--- config.mk ---
export PLATFORM = asap7
export DESIGN_NAME = ram_scan_reader
export DESIGN_NICKNAME = d
export VERILOG_FILES = /design/src/rtl/ram_scan_reader.sv
export SDC_FILE = /design/constraint.sdc
export NUM_CORES = 1
export LEC_CHECK = 0
export BUFFER_PORTS_ARGS = -buffer_cell BUFx2_ASAP7_75t_R
export CAP_MARGIN = 5
export CORE_MARGIN = 1
export CORE_UTILIZATION = 38
export CORNER = TC
export CTS_CLUSTER_DIAMETER = 10
export DETAILED_ROUTE_END_ITERATION = 8
export SKIP_CTS_REPAIR_TIMING = 1
export SYNTH_ARGS = -nofsm -noshare
export SYNTH_HDL_FRONTEND = slang
export SYNTH_SLANG_ARGS = --single-unit
--- constraint.sdc ---
# times in ps, capacitances in fF
create_clock -name clk -period 475 [get_ports clk]
set_input_delay 142.5 -clock clk [delete_from_list [all_inputs] [get_ports clk]]
set_output_delay 142.5 -clock clk [all_outputs]
set_load 2 [all_outputs]
--- src/rtl/ram_scan_reader.sv ---
// ram_scan_reader: scans the display RAM read port address by address with a programmable dwell,
// capturing each word into registered address/data outputs for the display path.
module ram_scan_reader #(
  parameter int ADDR_W   = 5,
  parameter int DATA_W   = 4,
  parameter int READ_LAT = 1,
  parameter int TICK_DIV = 25_000_000
) (
  input  logic              clk,
  input  logic              reset,
  input  logic              enable,
  input  logic              step,
  output logic              rd_en,
  output logic [ADDR_W-1:0] rd_addr,
  input  logic [DATA_W-1:0] rd_data,
  output logic [ADDR_W-1:0] out_addr,
  output logic [DATA_W-1:0] out_data,
  output logic              out_valid,
  output logic              wrap,
  output logic              busy
);
  localparam int TW = $clog2(TICK_DIV + 1);
  localparam int WW = $clog2(READ_LAT + 1);
  typedef enum logic [1:0] {IDLE, ISSUE, WAIT, HOLD} state_t;
  state_t            state_q;
  logic [ADDR_W-1:0] cur_addr_q;
  logic [WW-1:0]     wait_cnt_q;
  logic [TW-1:0]     tick_cnt_q;
  logic [ADDR_W-1:0] out_addr_q;
  logic [DATA_W-1:0] out_data_q;
  logic              out_valid_q;
  logic              wrap_q;
  always_ff @(posedge clk or negedge reset) begin
    if (!reset) begin
      state_q     <= IDLE;
      cur_addr_q  <= '0;
      wait_cnt_q  <= '0;
      tick_cnt_q  <= '0;
      out_addr_q  <= '0;
      out_data_q  <= '0;
      out_valid_q <= 1'b0;
      wrap_q      <= 1'b0;
    end else begin
      out_valid_q <= 1'b0;
      wrap_q      <= 1'b0;
      // enable low wins over everything, including a pending step or timer expiry
      if (!enable) begin
        state_q    <= IDLE;
        wait_cnt_q <= '0;
        tick_cnt_q <= '0;
      end else begin
        case (state_q)
          IDLE: state_q <= ISSUE;
          ISSUE: begin
            state_q    <= WAIT;
            wait_cnt_q <= '0;
          end
          WAIT: begin
            if (wait_cnt_q == WW'(READ_LAT - 1)) begin
              out_data_q  <= rd_data;
              out_addr_q  <= cur_addr_q;
              out_valid_q <= 1'b1;
              state_q     <= HOLD;
              tick_cnt_q  <= '0;
            end else begin
              wait_cnt_q <= wait_cnt_q + 1'b1;
            end
          end
          HOLD: begin
            if (step || tick_cnt_q == TW'(TICK_DIV - 1)) begin
              cur_addr_q <= cur_addr_q + 1'b1;
              wrap_q     <= &cur_addr_q;
              state_q    <= ISSUE;
              tick_cnt_q <= '0;
            end else begin
              tick_cnt_q <= tick_cnt_q + 1'b1;
            end
          end
          default: state_q <= IDLE;
        endcase
      end
    end
  end
  assign rd_en     = (state_q == ISSUE);
  assign rd_addr   = cur_addr_q;
  assign busy      = (state_q != IDLE);
  assign out_addr  = out_addr_q;
  assign out_data  = out_data_q;
  assign out_valid = out_valid_q;
  assign wrap      = wrap_q;
endmodule

==> metrics.txt, run 1 <==
# TYPE chip_impl_metric gauge
chip_impl_info{name="run_status",value="completed"} 1
chip_impl_metric{name="powerDensity",unit="mW/mm²"} 6357
chip_impl_metric{name="worst_hold_slack",unit="ps"} 67.32
chip_impl_metric{name="fin_setup_tns",unit="ps"} 0
chip_impl_metric{name="setup_viol",unit=""} 0
chip_impl_metric{name="postSynthCellCount",unit=""} 202
chip_impl_metric{name="finalPower",unit="mW"} 0.2363
chip_impl_metric{name="synth.ff_latch_count",unit=""} 43
chip_impl_metric{name="layoutNonFillerInstCount",unit=""} 335
chip_impl_metric{name="floorplan.die.width",unit="µm"} 11.12
chip_impl_metric{name="initial_core_util",unit="%"} 39.12
chip_impl_metric{name="clkSlewWorstSetupHoldPaths",unit="ps"} 43
chip_impl_info{name="rsz_0062_raised_after_global_routing",value="no"} 1
chip_impl_metric{name="routed-via-count",unit=""} 1961
chip_impl_metric{name="syn-mean-instance-area",unit="µm²"} 0.1566
chip_impl_metric{name="setup_ws_post_layout",unit="ps"} 120.1
chip_impl_metric{name="design.final.nets",unit=""} 276
chip_impl_info{name="cts_tree",value="built"} 1
chip_impl_metric{name="synth_top_area_share",unit="%"} 51.54
chip_impl_metric{name="preCtsSetupSlack",unit="ps"} 84.57
chip_impl_metric{name="grt_max_degree",unit=""} 44
chip_impl_metric{name="final_layout_size_suffix_gt1_share",unit="%"} 27.88
chip_impl_metric{name="final_antenna_net_count",unit=""} 0
chip_impl_metric{name="time_the_final_worst_path_needs_with_i_o_delays_and_setup",unit="ps"} 354.9
chip_impl_metric{name="dpl-instance-area",unit="µm²"} 36.44
chip_impl_info{name="cp_cell_sequence",value="AND2x2 -> BUFx2"} 1
chip_impl_metric{name="routed_wirelength",unit="µm"} 486
chip_impl_metric{name="die-area",unit="µm²"} 123.7
chip_impl_metric{name="critical_path.max_stage_delay",unit="ps"} 95
chip_impl_metric{name="maxCapViolations",unit=""} 0
chip_impl_metric{name="fmaxAchievable",unit="GHz"} 2.818
chip_impl_metric{name="worst_slew_pin_slew",unit="ps"} 190.2
chip_impl_metric{name="pin_count",unit=""} 26
chip_impl_metric{name="core_region_area",unit="µm²"} 80.83
chip_impl_metric{name="cp.required",unit="ps"} 333
chip_impl_metric{name="final_area",unit="µm²"} 37.18
chip_impl_metric{name="dp_cells",unit=""} 327
chip_impl_metric{name="gp_congestion",unit=""} 0.5012
chip_impl_info{name="cp_top_family",value="flip-flops"} 1
chip_impl_metric{name="synth-async-reset-ratio",unit="%"} 100.0
chip_impl_info{name="synth.area.top_cells",value="DFFASRHQNx1, OR3x1, NAND2x1"} 1
chip_impl_metric{name="slew_viol_final",unit=""} 0
chip_impl_metric{name="multi_input_area",unit="µm²"} 13.50
chip_impl_info{name="dominantRegCellSynth",value="DFFASRHQNx1"} 1
chip_impl_info{name="synth.top_cells.by_count",value="DFFASRHQNx1, INVx1, OR3x1"} 1
chip_impl_metric{name="m4_wirelength",unit="µm"} 40
chip_impl_metric{name="hold_violations",unit=""} 0
chip_impl_metric{name="cts.path.max_buffers",unit=""} 2
chip_impl_metric{name="share_of_the_cycle_needed_by_the_critical_path_after_routing",unit="%"} 74.72
chip_impl_info{name="timing.critical_path.slowest_stage_cell",value="DFFASRHQNx1"} 1
chip_impl_metric{name="io_buffers",unit=""} 25
chip_impl_metric{name="total_leakage_power",unit="nW"} 23.67
chip_impl_metric{name="cts.sink_count",unit=""} 43
chip_impl_metric{name="cts_inserted_buffers",unit=""} 5
chip_impl_metric{name="routed_via_density",unit=""} 5.854
chip_impl_metric{name="grt_pass1_wl",unit="µm"} 821
chip_impl_metric{name="worst_ir_drop_vdd",unit="mV"} 2.051
chip_impl_metric{name="path_max_fanout",unit=""} 8
chip_impl_metric{name="seq_area_frac_synth",unit="%"} 51.54
chip_impl_metric{name="fp-row-count",unit=""} 33
chip_impl_metric{name="first_global_vias",unit=""} 1839
chip_impl_info{name="cts_root_buffer",value="BUFx2"} 1
chip_impl_metric{name="insertedDiodeCount",unit=""} 0
chip_impl_metric{name="hpwlAfterDp",unit="µm"} 345.5
chip_impl_metric{name="insertion_delay",unit="ps"} 57
chip_impl_metric{name="dr.first_iter.drc_count",unit=""} 74
chip_impl_metric{name="fillerInstances",unit=""} 438
chip_impl_metric{name="overflow_left_after_global_routing",unit=""} 0
chip_impl_metric{name="timing.reg2reg.setup_slack",unit="ps"} 132
chip_impl_metric{name="synth.yosys.warnings",unit=""} 1
chip_impl_metric{name="arrival",unit="ps"} 212
chip_impl_metric{name="slew_headroom",unit="%"} 40.57
chip_impl_metric{name="clock-skew-final",unit="ps"} 5.802
chip_impl_metric{name="remaining_drc_errors",unit=""} 0
chip_impl_info{name="critPathLaunchType",value="flop"} 1
chip_impl_metric{name="firstDrtPassIters",unit=""} 2
chip_impl_info{name="setup.worst_path.end_class",value="output port"} 1
chip_impl_info{name="yosys.area.top_type",value="DFFASRHQNx1"} 1
chip_impl_metric{name="chip_height",unit="µm"} 11.12
chip_impl_info{name="most_frequent_cell_after_synthesis",value="DFFASRHQNx1"} 1
chip_impl_metric{name="area_overhead_of_the_layout_relative_to_synthesis",unit="%"} 17.57
chip_impl_metric{name="syn_area",unit="µm²"} 31.62
chip_impl_info{name="criticalPathCategory",value="flop to output port"} 1
chip_impl_metric{name="globalRouteTotalUtil",unit="%"} 5.028
chip_impl_info{name="timing.hold.worst.class",value="flop to flop"} 1
chip_impl_metric{name="wl_per_cell",unit="µm"} 1.451
chip_impl_metric{name="final_core_util",unit="%"} 46.00
chip_impl_metric{name="h-tree-depth",unit=""} 2
chip_impl_metric{name="critPathBufInv",unit=""} 1
chip_impl_metric{name="synth_cell_type_count",unit=""} 25
chip_impl_metric{name="final-seq-area",unit="µm²"} 16.30
chip_impl_metric{name="wl_m2",unit="µm"} 209
chip_impl_metric{name="routed-wl-m3",unit="µm"} 226
routing by layer:
metal	vias up	track usage, %	share of wire, %
M7	-	0	0
M4	18	1.960	8.2
M5	0	1.153	2.1
M6	0	0	0
M3	81	9.870	47
M2	1099	11.57	43
M1	763	-	-
layout make-up:
type / count / share of cell area [%]
clock inverter: 2 / 0.4706
clock buffer: 6 / 1.529
timing repair buffer: 25 / 4.902
inverter: 23 / 2.706
tie: 43 / 5.059
sequential: 43 / 43.84
multi-input combinational: 127 / 36.31
tap: 66 / 5.176
worst register-to-register path, delay by kind of cell (launching register included):
kind / cells / stage delay, ps
compound gates: 3 / 167
simple gates: 2 / 89
flops: 1 / 85
placed cells by master (no fill, tap or decap):
cell type and count:
XOR2x2 6, AND3x2 3, AND2x2 4, AO211x2 1
OR4x1 10, DFFASRHQNx1 43, TIEHIx1 43, NOR2x1 6
INVx5 1, AO21x2 1, OR3x1 18, INVx1 23
BUFx10 1, OA21x2 5, XNOR2x2 6, INVx3 1
AND3x1 14, OA31x2 1, OAI21x1 11, AO21x1 4
OR2x2 5, OA211x2 3, BUFx2 30, AND2x4 7
NAND2x1 17, OR5x1 5
logic make-up after synthesis:
logic type,Yosys count,share of synthesized area [%]
AND/OR/NAND/NOR,89,26.97
other,1,0.1383
AO/OA/AOI/OAI,26,9.636
XOR/XNOR,12,6.086
buffers and inverters,31,5.625
flip-flops,43,51.54
sequential cells by signal, summed over array words and instances (netlist names):
register,cells
tick_cnt_q,25
out_valid,1
out_data,4
out_addr,5
wrap,1
rd_addr,5
state_q,2
final timing paths:
kind | start | to | depth (start not counted)
max | state_q[1]$_DFFE_PN0P_ | rd_en | 2
min | tick_cnt_q[4]$_DFFE_PN0P_ | tick_cnt_q[4]$_DFFE_PN0P_ | 2
max reg2reg | tick_cnt_q[18]$_DFFE_PN0P_ | tick_cnt_q[16]$_DFFE_PN0P_ | 5
min reg2reg | tick_cnt_q[4]$_DFFE_PN0P_ | tick_cnt_q[4]$_DFFE_PN0P_ | 2
max in group asynchronous | reset | rd_addr[4]$_DFFE_PN0P_ | 1
min in group asynchronous | reset | tick_cnt_q[15]$_DFFE_PN0P_ | 1
where the power goes:
group          internal (mW)  total, mW  switching [mW]
registers             0.0950      0.109          0.0140
clock network         0.0218     0.0592          0.0373
logic                 0.0336     0.0683          0.0346
Power figures use the tool's default switching activity.
==> inputs of run 2 (changes only) <==
--- a/config.mk
+++ b/config.mk
@@ -5,6 +5,7 @@
 export SDC_FILE = /design/constraint.sdc
 export NUM_CORES = 1
 export LEC_CHECK = 0
+export ABC_AREA = 1
 export BUFFER_PORTS_ARGS = -buffer_cell BUFx2_ASAP7_75t_R
 export CAP_MARGIN = 5
 export CORE_MARGIN = 1
==> constraint.sdc (replaced) <==
# times in ps, capacitances in fF
create_clock -name clk -period 310 [get_ports clk]
set_input_delay 93 -clock clk [delete_from_list [all_inputs] [get_ports clk]]
set_output_delay 93 -clock clk [all_outputs]
set_load 2 [all_outputs]
==> run 2 against run 1 <==
Effect of this change:
- register-to-register slack got worse by 120 ps
- sequential share of layout area decreased by 9.9 points
- synthesized cell count increased by 50%
- clock power increased by 45%
- global-route usage increased by 0.72 points
- largest cell class is now multi-input combinational cells
- highest routed layer unchanged
==> metrics.txt, run 2 <==
# TYPE chip_impl_metric gauge
chip_impl_info{name="run_status",value="completed"} 1
chip_impl_metric{name="final-seq-area",unit="µm²"} 16.30
chip_impl_metric{name="worst_ir_drop_vdd",unit="mV"} 4.807
chip_impl_metric{name="synth-async-reset-ratio",unit="%"} 100.0
chip_impl_info{name="most-common-layout-cells",value="NOR2x1, DFFASRHQNx1, TIEHIx1, NAND2x1, INVx1"} 1
chip_impl_metric{name="dr.first_iter.drc_count",unit=""} 57
chip_impl_metric{name="routed-via-count",unit=""} 2554
chip_impl_metric{name="fp-row-count",unit=""} 38
chip_impl_metric{name="worst_hold_path.num_cells",unit=""} 2
chip_impl_metric{name="core_region_area",unit="µm²"} 106.4
chip_impl_metric{name="grt_max_degree",unit=""} 44
chip_impl_metric{name="clock-skew-final",unit="ps"} 6.368
chip_impl_metric{name="cp.required",unit="ps"} 217
chip_impl_info{name="rsz_0062_raised_after_global_routing",value="no"} 1
chip_impl_metric{name="setup_ws_post_layout",unit="ps"} 9.396
chip_impl_metric{name="path_max_fanout",unit=""} 3
chip_impl_metric{name="globalRouteTotalUtil",unit="%"} 5.747
chip_impl_metric{name="arrival",unit="ps"} 208
chip_impl_metric{name="hold_violations",unit=""} 0
chip_impl_metric{name="insertedDiodeCount",unit=""} 0
chip_impl_info{name="largest_register",value="tick_cnt_q"} 1
chip_impl_metric{name="routed_wirelength",unit="µm"} 693
chip_impl_info{name="critPathLaunchType",value="flop"} 1
chip_impl_metric{name="total_leakage_power",unit="nW"} 32.76
chip_impl_metric{name="slew_headroom",unit="%"} 40.03
chip_impl_info{name="critical_path.reg2reg.endpoint",value="tick_cnt_q[18]$_DFFE_PN0P_"} 1
chip_impl_metric{name="cts.path.max_buffers",unit=""} 2
chip_impl_metric{name="insertion_delay",unit="ps"} 58
chip_impl_info{name="setup.worst_path.end_class",value="output port"} 1
chip_impl_metric{name="pin_count",unit=""} 26
chip_impl_metric{name="final_area",unit="µm²"} 47.97
chip_impl_metric{name="seq_area_frac_synth",unit="%"} 39.63
chip_impl_info{name="cts_tree",value="built"} 1
chip_impl_metric{name="time_the_final_worst_path_needs_with_i_o_delays_and_setup",unit="ps"} 300.6
chip_impl_metric{name="cts_inserted_buffers",unit=""} 5
chip_impl_metric{name="first_global_vias",unit=""} 2464
chip_impl_metric{name="postSynthCellCount",unit=""} 303
chip_impl_info{name="timing.hold.worst.class",value="input port to flop"} 1
chip_impl_metric{name="h-tree-depth",unit=""} 2
chip_impl_metric{name="floorplan.die.width",unit="µm"} 12.40
chip_impl_info{name="criticalPathCategory",value="flop to output port"} 1
chip_impl_info{name="synth.top_cells.by_count",value="NOR2x1, DFFASRHQNx1, NAND2x1"} 1
chip_impl_metric{name="final_layout_size_suffix_gt1_share",unit="%"} 25.65
chip_impl_info{name="min_delay_worst_endpoint",value="out_data[0]$_DFFE_PN0P_"} 1
chip_impl_metric{name="multi_input_area",unit="µm²"} 22.31
chip_impl_metric{name="syn-mean-instance-area",unit="µm²"} 0.1357
chip_impl_metric{name="final_core_util",unit="%"} 45.09
chip_impl_metric{name="clkSlewWorstSetupHoldPaths",unit="ps"} 49
chip_impl_metric{name="maxCapViolations",unit=""} 0
chip_impl_metric{name="synth.yosys.warnings",unit=""} 1
chip_impl_metric{name="fmaxAchievable",unit="GHz"} 3.327
chip_impl_info{name="r2r_start",value="tick_cnt_q[4]$_DFFE_PN0P_"} 1
chip_impl_metric{name="synth_cell_type_count",unit=""} 24
chip_impl_metric{name="firstDrtPassIters",unit=""} 2
chip_impl_info{name="hold_path.startpoint",value="rd_data[0]"} 1
chip_impl_metric{name="die-area",unit="µm²"} 153.8
chip_impl_metric{name="chip_height",unit="µm"} 12.40
chip_impl_metric{name="syn_area",unit="µm²"} 41.13
chip_impl_metric{name="io_buffers",unit=""} 25
chip_impl_metric{name="worst_slew_pin_slew",unit="ps"} 191.9
chip_impl_metric{name="routed_via_density",unit=""} 5.576
chip_impl_info{name="most_frequent_cell_after_synthesis",value="NOR2x1"} 1
chip_impl_metric{name="largest_register_ff_count",unit=""} 25
chip_impl_metric{name="finalPower",unit="mW"} 0.3468
chip_impl_metric{name="design.final.nets",unit=""} 389
chip_impl_metric{name="gp_congestion",unit=""} 0.5568
chip_impl_metric{name="remaining_drc_errors",unit=""} 0
chip_impl_info{name="yosys.area.top_type",value="DFFASRHQNx1"} 1
chip_impl_metric{name="timing.reg2reg.setup_slack",unit="ps"} 10
chip_impl_metric{name="share_of_the_cycle_needed_by_the_critical_path_after_routing",unit="%"} 96.97
chip_impl_metric{name="fillerInstances",unit=""} 593
chip_impl_metric{name="r2r.worst_path.cells",unit=""} 7
chip_impl_metric{name="initial_core_util",unit="%"} 38.66
chip_impl_metric{name="preCtsSetupSlack",unit="ps"} 14.01
chip_impl_metric{name="area_overhead_of_the_layout_relative_to_synthesis",unit="%"} 16.63
chip_impl_metric{name="overflow_left_after_global_routing",unit=""} 0
chip_impl_metric{name="final_antenna_net_count",unit=""} 0
chip_impl_metric{name="synth_top_area_share",unit="%"} 39.63
chip_impl_info{name="final_common_cell",value="NOR2x1"} 1
chip_impl_info{name="cts_root_buffer",value="BUFx2"} 1
chip_impl_metric{name="slew_viol_final",unit=""} 0
chip_impl_metric{name="synth.ff_latch_count",unit=""} 43
chip_impl_metric{name="worst_hold_slack",unit="ps"} 44.32
chip_impl_metric{name="hpwlAfterDp",unit="µm"} 539.2
chip_impl_metric{name="fin_setup_tns",unit="ps"} 0
chip_impl_metric{name="layoutNonFillerInstCount",unit=""} 458
chip_impl_metric{name="dp_cells",unit=""} 449
chip_impl_info{name="dominantRegCellSynth",value="DFFASRHQNx1"} 1
chip_impl_metric{name="setup_viol",unit=""} 0
chip_impl_metric{name="wl_per_cell",unit="µm"} 1.513
chip_impl_metric{name="grt_pass1_wl",unit="µm"} 1136
chip_impl_metric{name="powerDensity",unit="mW/mm²"} 7230
chip_impl_info{name="synth.area.top_cells",value="DFFASRHQNx1, NOR2x1, NAND2x1"} 1
chip_impl_metric{name="cts.sink_count",unit=""} 43
chip_impl_metric{name="dpl-instance-area",unit="µm²"} 47.14
## run 2: layout make-up
cell class,count,share of cell area [%]
Clock inverter,3,0.6079
Tap cell,76,4.620
Multi-Input combinational cell,212,46.50
Timing Repair Buffer,35,5.775
Sequential cell,43,33.98
Clock buffer,5,0.7599
Inverter,41,3.830
Tie cell,43,3.921
## run 2: layer usage
layer	routed length, µm	part of all wire [%]	GRT usage (%)
M2	310	45	13.91
M3	327	47	11.48
M4	36	5.2	1.500
M5	19	2.7	1.198
M6	0	0	0
M7	0	0	0
## run 2: logic make-up after synthesis
kind of cell	share of synthesized area [%]
AND/OR/NAND/NOR	36.62
buffers and inverters	6.168
flip-flops	39.63
AO/OA/AOI/OAI	10.07
XOR/XNOR	7.409
other	0.1063
## run 2: worst max-delay path, cell delays in order, from the launching register on
cell and delay (ps):
DFFASRHQNx1 82, BUFx3 31, NAND2x2 12, BUFx3 23
## run 2: where the power goes
| group | internal [mW] | total (mW) | switching [mW] |
|---|---|---|---|
| clock | 0.0222 | 0.0856 | 0.0634 |
| combinational | 0.0512 | 0.114 | 0.0632 |
| sequential | 0.130 | 0.147 | 0.0166 |
## run 2: worst max path at each step
stage / start / endpoint / slack, ps / cells past startpoint
final: state_q[1]$_DFFE_PN0P_ / busy / 9 / 3
after global routing: state_q[1]$_DFFE_PN0P_ / busy / 1 / 3
after CTS: state_q[1]$_DFFE_PN0P_ / rd_en / -4 / 3
after detailed placement: enable / tick_cnt_q[11]$_DFFE_PN0P_ / 14 / 7
after global placement: enable / tick_cnt_q[9]$_DFFE_PN0P_ / 16 / 7
after floorplan: enable / tick_cnt_q[16]$_DFFE_PN0P_ / 5 / 6
==> inputs of run 3 (changes only) <==
--- a/config.mk
+++ b/config.mk
@@ -6,13 +6,17 @@
 export NUM_CORES = 1
 export LEC_CHECK = 0
 export ABC_AREA = 1
+export ABC_CLOCK_PERIOD_IN_PS = 310
 export BUFFER_PORTS_ARGS = -buffer_cell BUFx2_ASAP7_75t_R
 export CAP_MARGIN = 5
+export CELL_PAD_IN_SITES_DETAIL_PLACEMENT = 1
+export CELL_PAD_IN_SITES_GLOBAL_PLACEMENT = 2
 export CORE_MARGIN = 1
-export CORE_UTILIZATION = 38
+export CORE_UTILIZATION = 37
 export CORNER = TC
 export CTS_CLUSTER_DIAMETER = 10
 export DETAILED_ROUTE_END_ITERATION = 8
+export PLACE_DENSITY_LB_ADDON = 0.1
 export SKIP_CTS_REPAIR_TIMING = 1
 export SYNTH_ARGS = -nofsm -noshare
 export SYNTH_HDL_FRONTEND = slang
==> run 3 against run 2 <==
Effect of this change:
- design area rose by 1.2%
- die area rose by 2.3%
- sequential share of layout area fell by 0.40 points
- core utilization rose by 0.064 points
- global-route usage rose by 0.64 points
- clock skew rose by 1.4 ps
- critical endpoint unchanged
==> metrics.txt, run 3 (synthesis results as in run 2) <==
# TYPE chip_impl_metric gauge
chip_impl_metric{name="floorplan.die.width",unit="µm"} 12.54
chip_impl_metric{name="final_area",unit="µm²"} 48.54
chip_impl_metric{name="fin_setup_tns",unit="ps"} 0
chip_impl_metric{name="path_max_fanout",unit=""} 4
chip_impl_info{name="timing.hold.worst.class",value="input port to asynchronous set/reset pin"} 1
chip_impl_info{name="setup.worst_path.end_class",value="output port"} 1
chip_impl_metric{name="first_global_vias",unit=""} 2618
chip_impl_metric{name="routed_wirelength",unit="µm"} 783
chip_impl_metric{name="wl_per_cell",unit="µm"} 1.691
chip_impl_metric{name="core_region_area",unit="µm²"} 107.5
chip_impl_metric{name="overflow_left_after_global_routing",unit=""} 0
chip_impl_metric{name="chip_height",unit="µm"} 12.54
chip_impl_metric{name="area_overhead_of_the_layout_relative_to_synthesis",unit="%"} 18.01
chip_impl_metric{name="fraction_of_power_consumed_by_sequential_logic",unit="%"} 42.1
chip_impl_metric{name="io_buffers",unit=""} 25
chip_impl_metric{name="grt_pass1_wl",unit="µm"} 1305
chip_impl_metric{name="cp.required",unit="ps"} 217
chip_impl_info{name="most-common-layout-cells",value="NOR2x1, DFFASRHQNx1, TIEHIx1, NAND2x1, INVx1"} 1
chip_impl_info{name="timing.critical_path.slowest_stage_cell",value="DFFASRHQNx1"} 1
chip_impl_metric{name="final_layout_size_suffix_gt1_share",unit="%"} 26.61
chip_impl_metric{name="hold_violations",unit=""} 0
chip_impl_metric{name="largest_register_ff_count",unit=""} 25
chip_impl_metric{name="total_leakage_power",unit="nW"} 33.84
chip_impl_metric{name="share_of_the_cycle_needed_by_the_critical_path_after_routing",unit="%"} 96.90
chip_impl_info{name="cts_root_buffer",value="BUFx2"} 1
chip_impl_info{name="run_status",value="completed"} 1
chip_impl_metric{name="time_the_final_worst_path_needs_with_i_o_delays_and_setup",unit="ps"} 300.4
chip_impl_metric{name="multi_input_area",unit="µm²"} 22.31
chip_impl_metric{name="routed-via-count",unit=""} 2620
chip_impl_metric{name="firstDrtPassIters",unit=""} 2
chip_impl_metric{name="internal_power",unit="mW"} 0.2057
chip_impl_metric{name="cts_inserted_buffers",unit=""} 5
chip_impl_metric{name="clkSlewWorstSetupHoldPaths",unit="ps"} 47
chip_impl_metric{name="final_antenna_net_count",unit=""} 0
chip_impl_metric{name="worst_hold_slack",unit="ps"} 43.74
chip_impl_metric{name="slew_headroom",unit="%"} 63.15
chip_impl_info{name="cts_tree",value="built"} 1
chip_impl_info{name="critPathLaunchType",value="flop"} 1
chip_impl_metric{name="initial_core_util",unit="%"} 38.27
chip_impl_metric{name="cts.sink_count",unit=""} 43
chip_impl_metric{name="switching_share",unit="%"} 40.80
chip_impl_metric{name="fillerInstances",unit=""} 742
chip_impl_metric{name="dr.first_iter.drc_count",unit=""} 34
chip_impl_metric{name="gp_congestion",unit=""} 0.5209
chip_impl_metric{name="powerDensity",unit="mW/mm²"} 7161
chip_impl_metric{name="slew_viol_final",unit=""} 0
chip_impl_metric{name="final-seq-area",unit="µm²"} 16.30
chip_impl_metric{name="insertion_delay",unit="ps"} 60
chip_impl_metric{name="dpl-instance-area",unit="µm²"} 47.46
chip_impl_info{name="criticalPathCategory",value="flop to output port"} 1
chip_impl_info{name="largest_register",value="tick_cnt_q"} 1
chip_impl_metric{name="critical_path.max_stage_delay",unit="ps"} 84
chip_impl_metric{name="fraction_of_power_consumed_by_combinational_cells",unit="%"} 33.6
chip_impl_metric{name="die-area",unit="µm²"} 157.3
chip_impl_info{name="final_common_cell",value="NOR2x1"} 1
chip_impl_metric{name="design.final.nets",unit=""} 394
chip_impl_metric{name="insertedDiodeCount",unit=""} 0
chip_impl_metric{name="grt_max_degree",unit=""} 25
chip_impl_metric{name="pin_count",unit=""} 26
chip_impl_metric{name="globalRouteTotalUtil",unit="%"} 6.386
chip_impl_metric{name="maxCapViolations",unit=""} 0
chip_impl_metric{name="remaining_drc_errors",unit=""} 0
chip_impl_metric{name="switchingPower",unit="mW"} 0.1418
chip_impl_metric{name="finalPower",unit="mW"} 0.3476
chip_impl_metric{name="worst_ir_drop_vdd",unit="mV"} 3.521
chip_impl_metric{name="setup_viol",unit=""} 0
chip_impl_metric{name="worst_slew_pin_slew",unit="ps"} 117.9
chip_impl_metric{name="h-tree-depth",unit=""} 2
chip_impl_metric{name="routed_via_density",unit=""} 5.659
chip_impl_metric{name="clock-skew-final",unit="ps"} 7.724
chip_impl_metric{name="fmaxAchievable",unit="GHz"} 3.329
chip_impl_info{name="cp_cell_sequence",value="BUFx3 -> NAND2x2 -> BUFx6f"} 1
chip_impl_metric{name="arrival",unit="ps"} 207
chip_impl_metric{name="p_clk_share",unit="%"} 24.3
chip_impl_metric{name="hpwlAfterDp",unit="µm"} 633.7
chip_impl_metric{name="cts.path.max_buffers",unit=""} 2
chip_impl_metric{name="fp-row-count",unit=""} 38
-- run 3: cell count changes in the layout (fill, tap and decap cells not counted), sizes merged --
cell  change
BUF       +5
-- run 3: path summary, 6_finish.rpt --
path | from | end | slack, ps | cells past startpoint
setup / recovery | state_q[1]$_DFFE_PN0P_ | busy | 10 | 3
hold / removal | reset | tick_cnt_q[17]$_DFFE_PN0P_ | 44 | 1
setup reg to reg | tick_cnt_q[3]$_DFFE_PN0P_ | tick_cnt_q[9]$_DFFE_PN0P_ | 19 | 7
hold reg to reg | rd_addr[4]$_DFFE_PN0P_ | wrap$_DFF_PN0_ | 62 | 1
max in group asynchronous | reset | tick_cnt_q[13]$_DFFE_PN0P_ | 185 | 2
min in group clk | rd_data[3] | out_data[3]$_DFFE_PN0P_ | 45 | 2
-- run 3: worst max-delay path, delay by kind of cell, from the launching register on --
kind / cells / cell delay, ps
simple gates: 1 / 12
buf+inv: 2 / 52
flops: 1 / 84
-- run 3: routing by layer --
layer | vias up | wire [µm] | GRT usage (%)
M1 | 1045 | - | -
M2 | 1498 | 335 | 14.26
M3 | 61 | 409 | 13.56
M4 | 16 | 21 | 1.437
M5 | 0 | 16 | 1.688
M6 | 0 | 0 | 0
M7 | - | 0 | 0
-- run 3: area by class of cell --
class,instances,area share (%)
clock buffer,5,0.7510
inverter,41,3.785
tap,76,4.566
multi-input combinational,212,45.96
tie,43,3.875
timing repair buffer,40,6.879
sequential,43,33.58
clock inverter,3,0.6008
-- run 3: metrics by stage --
stage	setup slack, ps	instances	util [%]
after global routing	-0.05322	463	45.16
after detailed placement	8.115	452	44.15
after floorplan	5.059	345	-
final	9.621	463	45.16
after CTS	-5.837	460	44.76
after global placement	15.33	452	44.15
-- run 3: power by group through the flow --
stage | clock (mW) | combinational, mW | sequential [mW]
floorplan | 0 | 0.0824 | 0.149
global placement | 0 | 0.115 | 0.151
detailed placement | 0 | 0.115 | 0.151
CTS | 0.0870 | 0.116 | 0.147
global route | 0.0912 | 0.124 | 0.148
finish | 0.0844 | 0.117 | 0.146
